**src/rtl/apresentador_sequencia_if.sv**
```systemverilog
// Play-interface bundle between the sequence presenter and the game controller.
// The slave side is the presenter; the master side drives commands and the read address.
interface apresentador_sequencia_if;
    logic       inicia_jogo;
    logic       mostra;
    logic [2:0] rodada;
    logic       dificuldade;
    logic [2:0] endereco_leitura;
    logic [7:0] dado_leitura;
    logic [7:0] leds;
    logic       ocupado;
    logic       fim_apresentacao;

    modport master (
        output inicia_jogo, mostra, rodada, dificuldade, endereco_leitura,
        input  dado_leitura, leds, ocupado, fim_apresentacao
    );

    modport slave (
        input  inicia_jogo, mostra, rodada, dificuldade, endereco_leitura,
        output dado_leitura, leds, ocupado, fim_apresentacao
    );
endinterface

```
**src/rtl/apresentador_sequencia.sv**
```systemverilog
// Sequence presenter: fills an 8-entry one-hot memory from a free-running LFSR,
// replays entries 0..rodada on the LEDs with difficulty-dependent timing, and
// offers a registered read port to the play checker.
module apresentador_sequencia #(
    parameter logic [15:0] SEED    = 16'hACE1,
    parameter int          T_ON_0  = 1000,
    parameter int          T_OFF_0 = 500,
    parameter int          T_ON_1  = 500,
    parameter int          T_OFF_1 = 250,
    parameter int          W_T     = 13
) (
    input  logic                     clock,
    input  logic                     reset,
    apresentador_sequencia_if.slave  bus
);

    localparam int T_MAX = (2 ** W_T) - 1;

    // Reject parameter sets the timers or the LFSR cannot honour.
    if (SEED == 16'h0000) begin : g_bad_seed
        $error("apresentador_sequencia: SEED must be nonzero");
    end
    if (T_ON_0 < 1 || T_ON_0 > T_MAX || T_OFF_0 < 1 || T_OFF_0 > T_MAX ||
        T_ON_1 < 1 || T_ON_1 > T_MAX || T_OFF_1 < 1 || T_OFF_1 > T_MAX) begin : g_bad_timing
        $error("apresentador_sequencia: every T_* must be in 1..2**W_T-1");
    end

    // Terminal counts are stored minus one so the timer compares against its last value.
    localparam logic [W_T-1:0] TON0_M1  = W_T'(T_ON_0 - 1);
    localparam logic [W_T-1:0] TOFF0_M1 = W_T'(T_OFF_0 - 1);
    localparam logic [W_T-1:0] TON1_M1  = W_T'(T_ON_1 - 1);
    localparam logic [W_T-1:0] TOFF1_M1 = W_T'(T_OFF_1 - 1);

    typedef enum logic [2:0] {OCIOSO, GERA, ACENDE, APAGA, FIM} estado_t;

    estado_t          estado, estado_nxt;
    logic [15:0]      lfsr;
    logic [7:0][7:0]  mem;
    logic [2:0]       idx, idx_nxt;
    logic [2:0]       k, k_nxt;
    logic [2:0]       n, n_nxt;
    logic             dif, dif_nxt;
    logic [W_T-1:0]   timer, timer_nxt;
    logic             grava;
    logic [7:0]       leds_q, leds_nxt;
    logic [7:0]       dado_q;
    logic [W_T-1:0]   t_on_m1, t_off_m1;
    logic             fb;

    assign fb       = lfsr[15] ^ lfsr[13] ^ lfsr[12] ^ lfsr[10];
    assign t_on_m1  = dif ? TON1_M1  : TON0_M1;
    assign t_off_m1 = dif ? TOFF1_M1 : TOFF0_M1;

    // Next-state, counters and LED value for the coming cycle.
    always_comb begin
        estado_nxt = estado;
        idx_nxt    = idx;
        k_nxt      = k;
        n_nxt      = n;
        dif_nxt    = dif;
        timer_nxt  = timer;
        grava      = 1'b0;
        case (estado)
            OCIOSO: begin
                if (bus.inicia_jogo) begin
                    estado_nxt = GERA;
                    k_nxt      = 3'd0;
                end else if (bus.mostra) begin
                    estado_nxt = ACENDE;
                    idx_nxt    = 3'd0;
                    n_nxt      = bus.rodada;
                    dif_nxt    = bus.dificuldade;
                    timer_nxt  = '0;
                end
            end
            GERA: begin
                grava = 1'b1;
                k_nxt = k + 3'd1;
                if (k == 3'd7) estado_nxt = OCIOSO;
            end
            ACENDE: begin
                if (timer == t_on_m1) begin
                    estado_nxt = APAGA;
                    timer_nxt  = '0;
                end else begin
                    timer_nxt = timer + W_T'(1);
                end
            end
            APAGA: begin
                if (timer == t_off_m1) begin
                    timer_nxt = '0;
                    if (idx == n) begin
                        estado_nxt = FIM;
                    end else begin
                        idx_nxt    = idx + 3'd1;
                        estado_nxt = ACENDE;
                    end
                end else begin
                    timer_nxt = timer + W_T'(1);
                end
            end
            FIM:     estado_nxt = OCIOSO;
            default: estado_nxt = OCIOSO;
        endcase
        // LEDs are registered from the next state so they switch exactly at transitions.
        leds_nxt = (estado_nxt == ACENDE) ? mem[idx_nxt] : 8'h00;
    end

    // State, LFSR and replay bookkeeping registers.
    always_ff @(posedge clock) begin
        if (reset) begin
            estado <= OCIOSO;
            lfsr   <= SEED;
            idx    <= 3'd0;
            k      <= 3'd0;
            n      <= 3'd0;
            dif    <= 1'b0;
            timer  <= '0;
            leds_q <= 8'h00;
        end else begin
            estado <= estado_nxt;
            lfsr   <= {lfsr[14:0], fb};
            idx    <= idx_nxt;
            k      <= k_nxt;
            n      <= n_nxt;
            dif    <= dif_nxt;
            timer  <= timer_nxt;
            leds_q <= leds_nxt;
        end
    end

    // Sequence memory write and registered read; a colliding read sees the old entry.
    always_ff @(posedge clock) begin
        if (reset) begin
            mem    <= '0;
            dado_q <= 8'h00;
        end else begin
            if (grava) mem[k] <= 8'b1 << lfsr[2:0];
            dado_q <= mem[bus.endereco_leitura];
        end
    end

    assign bus.leds             = leds_q;
    assign bus.dado_leitura     = dado_q;
    assign bus.ocupado          = (estado != OCIOSO);
    assign bus.fim_apresentacao = (estado == FIM);

endmodule

```
**src/flat_wrapper.sv**
```systemverilog
// flat-port wrapper written by rule: the top's interface ports become plain ports
module apresentador_sequencia_flat 
#(
    parameter logic [15:0] SEED    = 16'hACE1,
    parameter int          T_ON_0  = 1000,
    parameter int          T_OFF_0 = 500,
    parameter int          T_ON_1  = 500,
    parameter int          T_OFF_1 = 250,
    parameter int          W_T     = 13
)
  (clock, reset, bus_inicia_jogo, bus_mostra, bus_rodada, bus_dificuldade, bus_endereco_leitura, bus_dado_leitura, bus_leds, bus_ocupado, bus_fim_apresentacao);
  apresentador_sequencia_if bus_i ();
  input  logic clock;
  input  logic reset;
  input wire logic [$bits(bus_i.inicia_jogo)-1:0] bus_inicia_jogo;
  input wire logic [$bits(bus_i.mostra)-1:0] bus_mostra;
  input wire logic [$bits(bus_i.rodada)-1:0] bus_rodada;
  input wire logic [$bits(bus_i.dificuldade)-1:0] bus_dificuldade;
  input wire logic [$bits(bus_i.endereco_leitura)-1:0] bus_endereco_leitura;
  output wire logic [$bits(bus_i.dado_leitura)-1:0] bus_dado_leitura;
  output wire logic [$bits(bus_i.leds)-1:0] bus_leds;
  output wire logic [$bits(bus_i.ocupado)-1:0] bus_ocupado;
  output wire logic [$bits(bus_i.fim_apresentacao)-1:0] bus_fim_apresentacao;
  assign bus_i.inicia_jogo = bus_inicia_jogo;
  assign bus_i.mostra = bus_mostra;
  assign bus_i.rodada = bus_rodada;
  assign bus_i.dificuldade = bus_dificuldade;
  assign bus_i.endereco_leitura = bus_endereco_leitura;
  assign bus_dado_leitura = bus_i.dado_leitura;
  assign bus_leds = bus_i.leds;
  assign bus_ocupado = bus_i.ocupado;
  assign bus_fim_apresentacao = bus_i.fim_apresentacao;
  apresentador_sequencia #(.SEED(SEED), .T_ON_0(T_ON_0), .T_OFF_0(T_OFF_0), .T_ON_1(T_ON_1), .T_OFF_1(T_OFF_1), .W_T(W_T)) u_core (.clock(clock), .reset(reset), .bus(bus_i));
endmodule
```
**config.mk**
```make
export PLATFORM = ihp-sg13g2
export DESIGN_NAME = apresentador_sequencia_flat
export DESIGN_NICKNAME = d
export VERILOG_FILES = /design/src/rtl/apresentador_sequencia_if.sv /design/src/rtl/apresentador_sequencia.sv /design/src/flat_wrapper.sv
export SDC_FILE = /design/constraint.sdc
export NUM_CORES = 1
export LEC_CHECK = 0
export ABC_AREA = 1
export BUFFER_PORTS_ARGS = -buffer_cell sg13g2_buf_2
export CORE_MARGIN = 20
export CORE_UTILIZATION = 55
export CTS_BUF_LIST = sg13g2_buf_2
export CTS_CLUSTER_DIAMETER = 200
export DETAILED_ROUTE_END_ITERATION = 7
export PLACE_DENSITY = 0.82
export SLEW_MARGIN = 10
export SYNTH_ARGS = -nofsm -noshare
export SYNTH_HDL_FRONTEND = slang
export SYNTH_SLANG_ARGS = --single-unit
```
**constraint.sdc**
```tcl
create_clock -name clock -period 1.9 [get_ports clock]
set_input_delay 0.095 -clock clock [delete_from_list [all_inputs] [get_ports clock]]
set_output_delay 0.095 -clock clock [all_outputs]
set_load 0.01 [all_outputs]
```
Word level (Yosys, flattened, before mapping)
Cells that the tools add are included.
{ "op_classes": {"bitwise": 5, "n_lt_le_gt_ge": 4, "reduce_logical": 9, "shifts": 1, "multipliers": 0, "addsub": 3, "n_mux": 29, "eq_ne": 12, "div": 0} }
{ "ops": {"columns": ["op", "count"], "rows": [
  ["$bwmux 64", 1],
  ["$mux 13", 4],
  ["$bmux 8 s3", 2],
  ["$pmux 13 s3", 1],
  ["$mux 3", 11],
  ["$eq 13x13->1", 2],
  ["$demux 8 s3", 1],
  ["$mux 8", 3],
  ["$add 13x1->13 const B", 1],
  ["$lt 3x4->1 const B", 3],
  ["$pmux 3 s2", 2],
  ["$pmux 3 s4", 1],
  ["$mux 10", 1],
  ["$eq 3x2->1 const B", 3],
  ["$mux 9", 1],
  ["$shl 1x3->8 const A", 1],
  ["$add 3x1->3 const B", 2],
  ["$eq 3x3->1 const B", 2],
  ["$ne 2x2->1 const B", 3],
  ["$reduce_and 3->1", 2],
  ["$reduce_bool 3->1", 2],
  ["$eq 3x1->1 const B", 1],
  ["$eq 3x3->1", 1],
  ["$ge 3x1->1 const B", 1],
  ["other kinds (8)", 11]
]} }
{ "word_totals": {"latch_bits": 0, "out_inout_bits": 18, "ff_bits": 122, "mem_bits_ro": 0, "n_memories": 0, "elab_cells": 80, "ram_bits": 0} }

Depth between registers and ports, before layout
{ "logic_depth": {"ltp_word": 7, "depth_mapped": 15} }

Worst setup path before layout
No wires, ideal clock.
{ "synth_path": {"kind": "reg-to-reg", "startpoint": "reg u_core.estado[0]", "endpoint": "reg u_core.leds_q[6], in the netlist u_core.bus.leds[6]", "period_less_slack_ns": 1.331, "setup_ns": 0.119, "setup_slack_ns": 0.569, "arrival_time_ns": 1.212, "n_path_buf": 1, "path_stages_with_launch": 14, "cell_sequence": "dfrbpq_1 > nor2_2 > nand3_1 > nor2_2 > inv_4 > nand2_1 > nand2_2 > nand2_2 > buf_8 > nor2b_1 > nand2_1 > nand3_1 > nand2_1 > nor2b_2"} }
{ "synth_between": {"elab_chain_cells": 6, "elab_cells_between_ends": 16, "cone_classes": "eq/ne: 4; mux: 9; bitwise: 1; reduce/logical: 2"} }
{ "synth_lines": {"columns": ["element", "line", "rtl"], "rows": [
  ["start: declaration", "apresentador_sequencia.sv:36", "estado_t estado, estado_nxt;"],
  ["start signal: assignment", "apresentador_sequencia.sv:121", "estado <= estado_nxt;"],
  ["$mux 3", "apresentador_sequencia.sv:68", "end else if (bus.mostra) begin"],
  ["$mux 3", "apresentador_sequencia.sv:65", "if (bus.inicia_jogo) begin"],
  ["$pmux 3 s4", "apresentador_sequencia.sv:63", "case (estado)"],
  ["$eq 3x2->1", "apresentador_sequencia.sv:106", "leds_nxt = (estado_nxt == ACENDE) ? mem[idx_nxt] : 8'h00;"],
  ["$not 1->1 (no source line)", null, null],
  ["$reduce_or 2->1 (no source line)", null, null],
  ["end signal: assignment", "apresentador_sequencia.sv:128", "leds_q <= leds_nxt;"],
  ["end: declaration", "apresentador_sequencia.sv:45", "logic [7:0] leds_q, leds_nxt;"]
]} }
Parallel ways exist; a longest one is shown, timed or not. The select of a mux whose other input is x is not followed.
A chain may end at the register's enable or synchronous reset.

Final worst setup path
{ "layout_path": {"startpoint": "reg u_core.timer[4]", "endpoint": "reg u_core.leds_q[5], in the netlist u_core.bus.leds[5]"} }
{ "layout_between": {"elab_chain_cells": 6, "elab_cells_between_ends": 12, "cone_classes": "eq/ne: 3; mux: 7; bitwise: 1; reduce/logical: 1"} }
{ "layout_lines": {"columns": ["element", "line", "rtl"], "rows": [
  ["start: declaration", "apresentador_sequencia.sv:43", "logic [W_T-1:0] timer, timer_nxt;"],
  ["start signal: assignment", "apresentador_sequencia.sv:127", "timer <= timer_nxt;"],
  ["parallel branches: the longest is 6 deep, another holds $eq 13x13->1", null, null]
]} }
Parallel ways; which one is timed is not known. The select of a mux whose other input is x is not followed.

==> impl_metrics.json <==
{
  "drv_fanout": 1,
  "cp.buffers_inverters": 2,
  "netlist_area_sq_mm": 0.0117,
  "ys_top_cells_by_area": "dfrbpq_1 51%, a21oi_1 8.1%, o21ai_1 7.9%",
  "wl_per_cell_um": 22.5,
  "cts_max_level": 5,
  "critPathMaxFanout": 8,
  "clk_pin_slew_worst_paths_ns": 0.05,
  "cpMostUsedCell": "nand3_1",
  "ir_worst_vdd_v": 0.00428,
  "gp_congestion": 0.471,
  "grt_usage": 0.0916,
  "routed_wl_um": 22800,
  "ant_nets": 0,
  "yosysUniqueCellTypes": 31,
  "worst_setup_path_start_kind": "flip-flop",
  "fin_setup_tns_ns": 0,
  "cts_tree": "done",
  "crit_slowest_cell": "buf_1",
  "yosysSeqAreaShare": 0.510,
  "die_y_um": 186,
  "setup_viol": 0,
  "vias": 5860,
  "hold_violations": 0,
  "nWellTaps": 0,
  "ys_warn_count": 1,
  "cp.arrival_ns": 1.97,
  "powerDensity_mw_per_mm2": 377,
  "cap_violations": 0,
  "r2r-start": "u_core.timer[4]$_SDFFE_PP0P_",
  "clock_skew_ns": 0.0255,
  "grt_pass1_wl_um": 36400,
  "worst_slew_margin_rel": 0.788,
  "nets": 1024,
  "drive_gt1_frac": 0.140,
  "area_growth_pct": 15.9,
  "crit_path_end_kind": "flip-flop",
  "portBuffers": 28,
  "antenna_found_initial": 0,
  "grt_overflow": 0,
  "period_share": 0.881,
  "rsz0062_at_grt": "no",
  "start_util": 0.576,
  "violations": "fanout limit",
  "cts_made_buffers": 49,
  "die_w_um": 186,
  "path_delay_family": "simple AND/OR/NAND/NOR gates",
  "drc": 0,
  "clock-root-buffer": "buf_2",
  "mostFrequentLayoutCells": "122 x dfrbpq_1, 122 x tiehi, 105 x a21oi_1, 102 x o21ai_1, 91 x inv_1",
  "clk_latency_ns": 0.42,
  "clockBufferDepth": 3,
  "finalMaxSlewViolations": 0,
  "first_pass_iters": 5,
  "yosysTopAreaCellShare": 0.510,
  "worstMarginPinSlew_ns": 0.531,
  "post_drt_via_cell_ratio": 5.76,
  "io_pins": 29,
  "grt_max_degree": 17,
  "synth_cells": 782,
  "row_count": 37,
  "cp_cell_sequence": "nand2_1 -> nor2_1 -> nand3_1 -> nor2_2 -> nand2_1 -> nand2b_1 -> inv_4 -> nor2_2 -> buf_1 -> nand2b_2 -> nand3_1 -> nand3_1 -> nor2b_2",
  "min_from": "bus_endereco_leitura[2]",
  "ys_ff_latch": 122,
  "timing.hold.ws_ns": 0.115,
  "grt_pass1_vias": 5750,
  "antenna_cells": 0,
  "yosysTopAreaCell": "dfrbpq_1",
  "drtIter0Drc": 325,
  "cellLeakagePower_nw": 483,
  "fin_crit_ns": 1.67,
  "hp-class": "in -> reg",
  "hpwl_um": 17600,
  "cp_slowest_stage_delay_ns": 0.26,
  "core_area_sq_mm": 0.0203,
  "startpoint": "u_core.timer[4]$_SDFFE_PP0P_",
  "outcome": "finished with violations",
  "die_area_sq_mm": 0.0346,
  "post_synth.cell_area_avg_sq_um": 15.0,
  "cts.sinks": 122,
  "crit_type": "reg -> reg",
  "worstPathRequired_ns": 2.20,
  "fmax_mhz": 597
}
[through the flow]
step	util	area (sq um)	setup slack, ns	power, mW	instances
2_1_floorplan	-	12600	0.569	3.88	903
3_3_place_gp	0.636	12900	0.275	3.98	951
3_5_place_dp	0.636	12900	0.178	3.99	951
4_1_cts	0.666	13500	0.157	5.12	1014
5_1_grt	0.667	13600	0.0428	5.31	1017
6_report	0.667	13600	0.226	5.12	1017
[cells in the mapped netlist (all sizes together)]
library cell  number
xor2               2
and3               2
nand2b            31
nand3b             1
dfrbpq           122
and2               2
nand4              3
xnor2              4
buf               43
nor4               2
a221oi            11
tiehi              1
o21ai            102
nand3             49
a22oi              5
nor3              32
nand2             98
a21oi            105
nor2b             27
nor2              47
inv               93
[tightest hold or removal path, cell delays in order]
cell and delay (ns):
buf_2 0.10, o21ai_1 0.08, a21oi_1 0.08, a221oi_1 0.12
[flip-flops by register name (all words and copies together), names as in the netlist]
signal                   cells
u_core.mem                  64
u_core.estado                3
u_core.lfsr                 16
u_core.n                     3
u_core.bus.dado_leitura      8
u_core.timer                13
u_core.k                     3
u_core.bus.leds              8
u_core.dif                   1
u_core.idx                   3
[final timing paths]
kind	endpoint	slack, ns	cells past startpoint
setup / recovery	u_core.bus.leds[5]$_SDFF_PP0_	0.23	13
hold / removal	u_core.bus.dado_leitura[7]$_SDFF_PP0_	0.12	4
setup reg to reg	u_core.bus.leds[5]$_SDFF_PP0_	0.23	13
hold reg to reg	u_core.lfsr[4]$_SDFF_PP0_	0.26	1
[routing by layer]
metal / up-vias / track usage / wire, um
Metal1: 3029 / - / -
Metal2: 2588 / 0.222 / 10900
Metal3: 239 / 0.152 / 10600
Metal4: 4 / 0 / 1230
Metal5: - / 0 / 31
[report_power, final]
group / internal (mW) / total (mW) / switching [mW]
clock network: 0.513 / 1.16 / 0.651
registers: 3.55 / 3.58 / 0.0338
logic: 0.128 / 0.375 / 0.247
total: 4.19 / 5.12 / 0.931
[layout make-up]
| class | instances | area [sq um] |
|---|---|---|
| tie | 122 | 885 |
| clock inverter | 6 | 32.7 |
| sequential | 122 | 5980 |
| timing repair buffer | 102 | 893 |
| multi-input combinational | 523 | 4810 |
| fill | 1012 | 6760 |
| inverter | 93 | 532 |
| clock buffer | 49 | 445 |
[cells by family (layout without fill, tap and decap cells)]
group	count (synthesis)	in the layout	share of synthesized area
AO/OA/AOI/OAI	223	223	0.179
XOR/XNOR	6	6	0.00743
buffers and inverters	136	250	0.0784
flip-flops	122	122	0.510
other	1	122	0.000619
AND/OR/NAND/NOR	294	294	0.225
[timing repair]
item	in CTS	in global routing
setup buffers	0	2
gates resized for setup	0	0
hold buffers	8	1
hold endpoints to repair	13	1
endpoints found under the setup margin	0	3
Note: power is estimated with default switching activity, not from simulation.
